===== config.mk =====
export PLATFORM = ihp-sg13g2
export DESIGN_NAME = div_unit
export DESIGN_NICKNAME = d
export VERILOG_FILES = /design/src/rtl/div_unit.sv
export SDC_FILE = /design/constraint.sdc
export NUM_CORES = 1
export LEC_CHECK = 0
export ABC_AREA = 1
export CAP_MARGIN = 20
export CORE_AREA = 18 18 211 214
export DETAILED_ROUTE_END_ITERATION = 10
export DIE_AREA = 0 0 229 232
export DONT_BUFFER_PORTS = 1
export PLACE_DENSITY = 0.85
export SYNTH_ARGS = -nofsm -noshare
export SYNTH_HDL_FRONTEND = slang
export SYNTH_SLANG_ARGS = --single-unit

===== constraint.sdc =====
create_clock -name clk -period 4.19 [get_ports clk]
set_input_delay 0.419 -clock clk [delete_from_list [all_inputs] [get_ports clk]]
set_output_delay 0.419 -clock clk [all_outputs]
set_load 0.01 [all_outputs]

===== src/rtl/div_unit.sv =====
// rtl/div_unit.sv - multi-cycle radix-2 restoring divider for DIV/DIVU
module div_unit #(
  parameter int WIDTH = 32
) (
  input  logic               clk,
  input  logic               reset,
  input  logic               signed_div_i,
  input  logic [WIDTH-1:0]   opdata1_i,
  input  logic [WIDTH-1:0]   opdata2_i,
  input  logic               start_i,
  input  logic               annul_i,
  output logic [2*WIDTH-1:0] result_o,
  output logic               ready_o
);

  localparam int CW = $clog2(WIDTH) + 1;
  localparam logic [WIDTH-1:0] ONE      = WIDTH'(1);
  localparam logic [CW-1:0]    CNT_DONE = CW'(WIDTH);

  typedef enum logic [1:0] {
    FREE,
    BYZERO,
    ON,
    END
  } state_t;

  state_t             state_q, state_d;
  logic [CW-1:0]      cnt_q, cnt_d;
  // {partial remainder, dividend/quotient}; one spare MSB keeps the shifted remainder
  logic [2*WIDTH:0]   work_q, work_d;
  logic [WIDTH-1:0]   divisor_q, divisor_d;
  logic               neg_quot_q, neg_quot_d;
  logic               neg_rem_q, neg_rem_d;
  logic [2*WIDTH-1:0] result_q, result_d;
  logic               ready_q, ready_d;

  logic [WIDTH-1:0]   dividend_mag;
  logic [WIDTH-1:0]   divisor_mag;
  logic [2*WIDTH:0]   shifted;
  logic [WIDTH+1:0]   trial;
  logic [WIDTH-1:0]   quot_raw;
  logic [WIDTH-1:0]   rem_raw;

  // Operand magnitudes, one restoring iteration and the raw quotient/remainder
  always_comb begin
    dividend_mag = (signed_div_i && opdata1_i[WIDTH-1]) ? (~opdata1_i + ONE) : opdata1_i;
    divisor_mag  = (signed_div_i && opdata2_i[WIDTH-1]) ? (~opdata2_i + ONE) : opdata2_i;
    shifted      = {work_q[2*WIDTH-1:0], 1'b0};
    // Extra MSB acts as the borrow: set means the trial went negative
    trial        = {1'b0, shifted[2*WIDTH:WIDTH]} - {2'b00, divisor_q};
    quot_raw     = work_q[WIDTH-1:0];
    rem_raw      = work_q[2*WIDTH-1:WIDTH];
  end

  // Next-state and registered-output logic
  always_comb begin
    state_d    = state_q;
    cnt_d      = cnt_q;
    work_d     = work_q;
    divisor_d  = divisor_q;
    neg_quot_d = neg_quot_q;
    neg_rem_d  = neg_rem_q;
    result_d   = result_q;
    ready_d    = ready_q;

    unique case (state_q)
      FREE: begin
        result_d = '0;
        ready_d  = 1'b0;
        if (start_i && !annul_i) begin
          if (opdata2_i == '0) begin
            state_d = BYZERO;
          end else begin
            state_d    = ON;
            cnt_d      = '0;
            work_d     = {{(WIDTH+1){1'b0}}, dividend_mag};
            divisor_d  = divisor_mag;
            neg_quot_d = signed_div_i && (opdata1_i[WIDTH-1] ^ opdata2_i[WIDTH-1]);
            neg_rem_d  = signed_div_i && opdata1_i[WIDTH-1];
          end
        end
      end
      BYZERO: begin
        if (annul_i) begin
          state_d  = FREE;
          cnt_d    = '0;
          result_d = '0;
          ready_d  = 1'b0;
        end else begin
          state_d  = END;
          result_d = '0;
          ready_d  = 1'b1;
        end
      end
      ON: begin
        if (annul_i) begin
          state_d  = FREE;
          cnt_d    = '0;
          result_d = '0;
          ready_d  = 1'b0;
        end else if (cnt_q == CNT_DONE) begin
          state_d  = END;
          result_d = {neg_rem_q  ? (~rem_raw + ONE)  : rem_raw,
                      neg_quot_q ? (~quot_raw + ONE) : quot_raw};
          ready_d  = 1'b1;
        end else begin
          if (!trial[WIDTH+1]) begin
            work_d = {trial[WIDTH:0], shifted[WIDTH-1:1], 1'b1};
          end else begin
            work_d = shifted;
          end
          cnt_d = cnt_q + CW'(1);
        end
      end
      END: begin
        if (annul_i || !start_i) begin
          state_d  = FREE;
          cnt_d    = '0;
          result_d = '0;
          ready_d  = 1'b0;
        end
      end
      default: begin
        state_d  = FREE;
        cnt_d    = '0;
        result_d = '0;
        ready_d  = 1'b0;
      end
    endcase
  end

  // State register with synchronous reset
  always_ff @(posedge clk) begin
    if (reset) begin
      state_q    <= FREE;
      cnt_q      <= '0;
      work_q     <= '0;
      divisor_q  <= '0;
      neg_quot_q <= 1'b0;
      neg_rem_q  <= 1'b0;
      result_q   <= '0;
      ready_q    <= 1'b0;
    end else begin
      state_q    <= state_d;
      cnt_q      <= cnt_d;
      work_q     <= work_d;
      divisor_q  <= divisor_d;
      neg_quot_q <= neg_quot_d;
      neg_rem_q  <= neg_rem_d;
      result_q   <= result_d;
      ready_q    <= ready_d;
    end
  end

  assign result_o = result_q;
  assign ready_o  = ready_q;

endmodule

==> reports/results.ini, run 1 <==
[flow_run]
cap_violations=0

[drt]
first_pass_iters=4
antenna_left=0
wl_per_cell_um=23.7
drc_errors=0
wirelength_um=43400
via_per_inst=5.90
vias=10810
drt_iter0_drc=761

[global_routing]
grt_max_degree=73
grt_pass1_vias=10613
grtUsageTotal_pct=10.7
gr-total-overflow=0
antenna_found_initial=0
grt_pass1_wl_um=68200

[synthesis]
synth_area_leaders=dfrbpq_1 38%, a21oi_1 11%, nand2_1 7.6%
synth_ff_type=dfrbpq_1
synth.top_cell.area_share_pct=38.2
ys_seq_area_share_pct=38.2
synth_area_sq_mm=0.0219
ys_seq_elements=171
avgSynthCellArea_sq_um=13.7
yosys_warnings=1
yosysUniqueCellTypes=36
syn-instance-count=1603
synth_commonest_cells=268 x a21oi_1, 228 x nand2_1, 171 x dfrbpq_1, 150 x o21ai_1, 146 x nor2_1
synth.most_common_cell=a21oi_1
yosys.area.top_type=dfrbpq_1

[floorplan]
die_area_sq_mm=0.0531
die_w_um=229
fp.dieH_um=232
taps=0
core_area_sq_mm=0.0371
io_pins=134
rows=51
start_util_pct=59.1

[power]
pwr-share-clk_pct=27.9
ir_drop_mv=8.68
p_leak_nw=956
p_switching_mw=1.78
total_power_mw=6.03
intPower_mw=4.25
p_comb_share_pct=27.1
p_per_area_mw_per_mm2=255
swShare_pct=29.6
p_seq_share_pct=45.0

[critical_path]
cp-end-kind=flop
crit_slowest_cell=dfrbpq_1
crit_fanout=8
path_class=reg -> reg
critPathRequiredTime_ns=4.43
worstSetupStartpointType=flop
crit_top_cell=nand2_1
slowest_delay_ns=0.23
cp.arrival_ns=3.96

[placed_design]
hpwl_um=34700
dpl_worst_slack_ns=0.351
place_congestion=0.493
port-buffer-count=0

[timing]
skew_ns=0.00611
rsz0062_at_grt=no
worstMarginPinSlew_ns=0.440
drv_slew=0
setup_viol=0
fin_setup_tns_ns=0
fin_crit_ns=3.72
max_clock_freq_ghz=0.269
slew_headroom_pct=82.4
hold_ws_ns=0.107
finalHoldViolations=0
layout_setup_ws_ns=0.474
drv_fanout=1
fin_crit_sh_pct=88.7

[clocking]
cts_tree=built
cts_root_buffer=buf_8
cts.clk_slew.worst_paths_ns=0.03
h-tree-depth=5
clock-sinks=171
cts_buffers=49
cts_setup_buffers=0
clock_path_buffers=3
clock_latency_ns=0.37

[cells_and_area]
layout.nets=1893
layout-drive-gt1-share_pct=7.31
n_antenna_cell=0
final_util_pct=63.7
areaGrowthSynthToFinish_pct=7.85

[outcome]
status=complete, but fails checks
violations=fanout limit

[hold_path]
hold_path_class=in -> reg

sequential cells by signal (all words and copies together) (netlist names):
signal,count
cnt_q,6
result_o,64
work_q,64
neg_quot_q,1
ready_o,1
neg_rem_q,1
divisor_q,32
state_q,2
kinds of logic after synthesis:
family | Yosys count | synth area share (%)
other | 1 | 0.0331
AOI/OAI and AO/OA | 441 | 18.5
DFF | 171 | 38.2
buffers and inverters | 267 | 12.8
xor gates and xnor gates | 89 | 5.90
and+or+nand+nor | 634 | 24.6
through the flow:
step	cells	cell area, sq um
floorplan	1773	23100
global placement	1773	22100
detailed placement	1773	22100
CTS	1833	23600
global route	1833	23600
finish	1833	23600
critical path: cells and delay by family, from the launching register on:
kind            cells  cell delay (ns)
flops               1             0.23
buf+inv             4             0.49
simple gates       32             2.66
compound gates      2             0.21
power by group through the flow:
stage	registers, mW	logic (mW)	clock network (mW)
after floorplan	2.63	1.55	0
after global placement	2.72	1.51	0
after detailed placement	2.73	1.58	0
after CTS	2.71	1.60	1.69
after global routing	2.74	1.82	1.77
final	2.71	1.63	1.69
metal layers:
layer,GRT usage (%),routed length (um),up-vias
Metal5,0,9,-
Metal4,0.420,1780,2
Metal3,18.3,20600,324
Metal1,-,-,5664
Metal2,24.7,21000,4820
cell type report:
type	instances	area [sq um]
Clock buffer	49	1500
Fill cell	1922	13500
Tie cell	171	1240
Sequential cell	171	8380
Clock inverter	11	59.9
Timing Repair Buffer	107	782
Inverter	160	934
Multi-Input combinational cell	1164	10700
path summary, 6_finish.rpt:
check / from / end / slack, ns / depth (start not counted)
setup / recovery: work_q[31] / work_q[50] / 0.47 / 38
hold / removal: reset / result_o[45] / 0.11 / 1
setup reg to reg: work_q[31] / work_q[50] / 0.47 / 38
hold reg to reg: divisor_q[24] / divisor_q[24] / 0.31 / 2
what timing repair did:
| action | CTS | global route |
|---|---|---|
| hold buffers | 0 | 0 |
| setup endpoints to repair | 0 | 5 |
| gates resized for setup | 0 | 2 |
cell usage in the layout (no fill, tap or decap), types with 16 or more instances in the layout:
| cell | count |
|---|---|
| nand2_1 | 227 |
| nand3_1 | 104 |
| nand2b_1 | 29 |
| tiehi | 171 |
| buf_1 | 104 |
| inv_2 | 16 |
| nor2b_1 | 16 |
| dfrbpq_1 | 171 |
| a22oi_1 | 17 |
| xor2_1 | 29 |
| o21ai_1 | 150 |
| xnor2_1 | 60 |
| nor2_1 | 146 |
| buf_8 | 33 |
| nor2_2 | 27 |
| buf_16 | 16 |
| inv_1 | 150 |
| nand3b_1 | 27 |
| a21oi_1 | 268 |
Power figures use the tool's default switching activity.
==> run 2: changes to the inputs <==
--- a/config.mk
+++ b/config.mk
@@ -12,4 +12,5 @@
 export DIE_AREA = 0 0 229 232
 export DONT_BUFFER_PORTS = 1
+export HOLD_SLACK_MARGIN = 0.03
 export PLACE_DENSITY = 0.85
 export SYNTH_ARGS = -nofsm -noshare
==> constraint.sdc (replaced) <==
create_clock -name clk -period 4.19 [get_ports clk]
set_input_delay 0.838 -clock clk [delete_from_list [all_inputs] [get_ports clk]]
set_output_delay 0.838 -clock clk [all_outputs]
set_load 0.01 [all_outputs]
==> reports/results.ini, run 2 (synthesis results as in run 1) <==
[cells_and_area]
layout.nets=1900
ff_latch_area_sq_mm=0.00838
n_antenna_cell=0
stdcell_area_sq_mm=0.0237
final_cells=1840
layout-drive-gt1-share_pct=7.23
areaGrowthSynthToFinish_pct=8.09
final_util_pct=63.8
fillerInstances=1937
multiInputGateArea_sq_mm=0.0107
layout_common_cells=268 x a21oi_1, 228 x nand2_1, 171 x dfrbpq_1, 171 x tiehi
final_common_cell=a21oi_1

[critical_path]
crit_fanout=8
critPathRequiredTime_ns=4.43
path_class=in -> reg
crit_slowest_cell=or3_2
worstSetupStartpointType=input pin
critPathBufInv=4
slowest_delay_ns=0.20
cp-end-kind=flop
critPathTopFamily=simple AND/OR/NAND/NOR gates
crit_top_cell=nand2b_2
cp.arrival_ns=4.16

[placed_design]
dp_cells=1780
port-buffer-count=0
placed_area_sq_mm=0.0221
hpwl_um=35300
place_congestion=0.485
dpl_worst_slack_ns=-0.139

[drt]
via_per_inst=5.88
wl_metal3_um=20700
first_pass_iters=5
dr_wl_metal4_um=1730
maxUsedRoutingLayer=Metal5
drc_errors=0
wl_per_cell_um=24.0
wirelength_um=44200
vias=10814
antenna_left=0
wl_metal2_um=21800
drt_iter0_drc=768

[timing]
fin_crit_ns=3.92
finalHoldViolations=0
drv_slew=0
skew_ns=0.00669
setup_viol=0
worstMarginPinSlew_ns=0.491
slew_headroom_pct=80.4
drv_fanout=1
fin_crit_sh_pct=93.7
hold_ws_ns=0.308
max_clock_freq_ghz=0.255
layout_setup_ws_ns=0.265

[power]
p_per_area_mw_per_mm2=256
p_leak_nw=950
ir_drop_mv=9.76

[global_routing]
grt_pass1_wl_um=70300
gr-total-overflow=0
grtUsageTotal_pct=11.1
grt_pass1_vias=10900
grt_max_degree=73
antenna_found_initial=0

[floorplan]
core_area_sq_mm=0.0371
io_pins=134
die_w_um=229
fp.dieH_um=232
rows=51
die_area_sq_mm=0.0531
taps=0
start_util_pct=59.1

[clocking]
cts_tree=built
clock_latency_ns=0.37
clock_path_buffers=3
cts_root_buffer=buf_8
cts_buffers=49
cts_setup_buffers=0
cts.clk_slew.worst_paths_ns=0.03
clock-sinks=171
h-tree-depth=5

[outcome]
violations=fanout limit
status=complete, but fails checks

[hold_path]
hold_path_class=reg -> reg

[flow_run]
cap_violations=0

run 2: per-layer routing:
metal | vias up | track usage [%]
Metal5 | - | 0
Metal4 | 2 | 0.242
Metal1 | 5684 | -
Metal3 | 337 | 18.6
Metal2 | 4791 | 26.2
run 2: per-stage QoR:
stage                     power (mW)  setup TNS, ns
after floorplan                 4.18              0
after global routing            6.36        -0.0171
after detailed placement        4.32          -2.10
after CTS                       6.02              0
final                           6.05              0
after global placement          4.24              0
run 2: area by class of cell:
cell class,instances,share of cell area [%]
Clock buffer,49,6.35
Clock inverter,11,0.253
Inverter,160,3.94
Multi-Input combinational cell,1164,45.3
Sequential cell,171,35.4
Tie cell,171,5.24
Timing Repair Buffer,114,3.51
run 2: tightest hold or removal path, cell delays in order, from the launching register on:
cell	delay [ns]
dfrbpq_1	0.19
a21oi_1	0.05
nor3_1	0.04
run 2: path summary, 6_finish.rpt:
path                      from           end  slack (ns)  depth (start not counted)
hold reg to reg       cnt_q[2]      cnt_q[2]        0.31                          2
setup reg to reg     work_q[0]  result_o[31]        0.53                         39
hold / removal        cnt_q[2]      cnt_q[2]        0.31                          2
setup / recovery  opdata2_i[2]    work_q[54]        0.27                         33
run 2: power breakdown:
part,switching [mW],internal [mW],total [mW]
sequential,0.197,2.52,2.71
clock,0.553,1.14,1.69
combinational,1.05,0.594,1.65
total,1.80,4.25,6.05
run 2: timing repair:
action	in CTS	in global routing
endpoints found under the setup margin	0	13
gates resized for setup	0	1
hold buffers	0	0
==> run 3: changes to the inputs <==
- PLACE_DENSITY: 0.85 -> 0.79
==> reports/results.ini, run 3 (synthesis results as in run 1) <==
[floorplan]
die_w_um=229
fp.dieH_um=232
io_pins=134
die_area_sq_mm=0.0531
taps=0
start_util_pct=59.1
rows=51
core_area_sq_mm=0.0371

[critical_path]
slowest_delay_ns=0.21
crit_top_cell=nand2b_2
critPathRequiredTime_ns=4.43
timing.rr.start=work_q[31]
regToRegSetupSlack_ns=0.54
r2r_cells=38
worst_r2r_endpoint=work_q[38]
startpoint=opdata2_i[2]
cp-end-kind=flop
path_class=in -> reg
crit_slowest_cell=or3_2
worstSetupStartpointType=input pin
crit_fanout=8
cp.arrival_ns=4.04

[power]
ir_drop_mv=3.63
p_per_area_mw_per_mm2=256
p_leak_nw=942

[timing]
setup_viol=0
layout_setup_ws_ns=0.391
worstMarginPinSlew_ns=0.580
rsz0062_at_grt=no
max_clock_freq_ghz=0.263
slew_headroom_pct=76.8
drv_fanout=1
skew_ns=0.00731
fin_crit_sh_pct=90.7
fin_crit_ns=3.80
fin_setup_tns_ns=0
finalHoldViolations=0
drv_slew=0

[flow_run]
cap_violations=0

[drt]
antenna_left=0
maxUsedRoutingLayer=Metal5
first_pass_iters=4
via_per_inst=5.84
wl_per_cell_um=23.9
drt_iter0_drc=740
drc_errors=0
wirelength_um=43800
wl_metal2_um=21200
vias=10717
dr_wl_metal4_um=1660
wl_metal3_um=21000

[clocking]
cts.clk_slew.worst_paths_ns=0.03
h-tree-depth=5
clock_latency_ns=0.38
cts_root_buffer=buf_8
clock_path_buffers=3
clock-sinks=171
cts_hold_buf=0
cts_buffers=49
cts_tree=built

[outcome]
violations=fanout limit
status=complete, but fails checks

[hold_path]
hold_start=cnt_q[3]
hold_path_end=cnt_q[3]
whs_path_depth=2
hold_path_class=reg -> reg

[placed_design]
dpl_worst_slack_ns=-0.00621
hpwl_um=34700
place_congestion=0.504
port-buffer-count=0

[cells_and_area]
fillerInstances=1989
layout-drive-gt1-share_pct=7.31
layout.nets=1894
final_common_cell=a21oi_1
n_antenna_cell=0
areaGrowthSynthToFinish_pct=7.88
layout_common_cells=268 x a21oi_1, 227 x nand2_1, 171 x dfrbpq_1, 171 x tiehi

[global_routing]
grtUsageTotal_pct=10.8
grt_pass1_wl_um=68400
grt_max_degree=73
grt_pass1_vias=10578
antenna_found_initial=0
gr-total-overflow=0

==> run 3: where the power goes <==
group | internal, mW | switching [mW] | total [mW]
Combinational | 0.593 | 1.04 | 1.63
Clock | 1.14 | 0.557 | 1.70
Sequential | 2.52 | 0.200 | 2.72
Total | 4.25 | 1.79 | 6.04
==> run 3: worst max path at each step <==
stage | cells after the start | slack (ns) | endpoint
floorplan | 34 | 0.50 | work_q[35]
global placement | 32 | 0.14 | work_q[45]
detailed placement | 32 | -0.006 | work_q[50]
CTS | 32 | 0.36 | work_q[50]
global route | 33 | 0.006 | work_q[1]
finish | 33 | 0.39 | work_q[13]
==> run 3: final cells by class <==
type / instances / area, sq um / share of cell area, %
flip-flops and latches: 171 / 8380 / 35.4
multi-input cells: 1164 / 10700 / 45.4
clock inverters: 11 / 59.9 / 0.253
inverters: 160 / 934 / 3.95
repair buffers: 108 / 789 / 3.34
clock buffers: 49 / 1500 / 6.36
tie cells: 171 / 1240 / 5.25
==> run 3: stage by stage <==
| step | power [mW] | utilization, % | hold slack, ns | std cells | cell area (sq um) |
|---|---|---|---|---|---|
| detailed placement | 4.31 | 59.5 | 0.309 | 1774 | 22100 |
| finish | 6.04 | 63.7 | 0.317 | 1834 | 23600 |
| global route | 6.33 | 63.7 | 0.342 | 1834 | 23600 |
| floorplan | 4.18 | - | 0.279 | 1773 | 23100 |
| CTS | 6.02 | 63.7 | 0.317 | 1834 | 23600 |
| global placement | 4.25 | 59.5 | 0.297 | 1774 | 22100 |
==> run 3: what timing repair did <==
item / in CTS / in global routing
endpoints found under the setup margin: 0 / 13
gates resized for setup: 0 / 3
setup buffers: 0 / 0
==> run 3: metal layers <==
layer	GRT usage (%)	up-vias
Metal1	-	5682
Metal2	24.5	4758
Metal3	18.9	273
Metal5	0	-
Metal4	0.355	4
==> run 3: worst max-delay path: cells and delay by family <==
family | cells | cell delay [ns]
AO/OA/AOI/OAI | 2 | 0.17
AND/OR/NAND/NOR | 27 | 2.64
buffers and inverters | 4 | 0.37
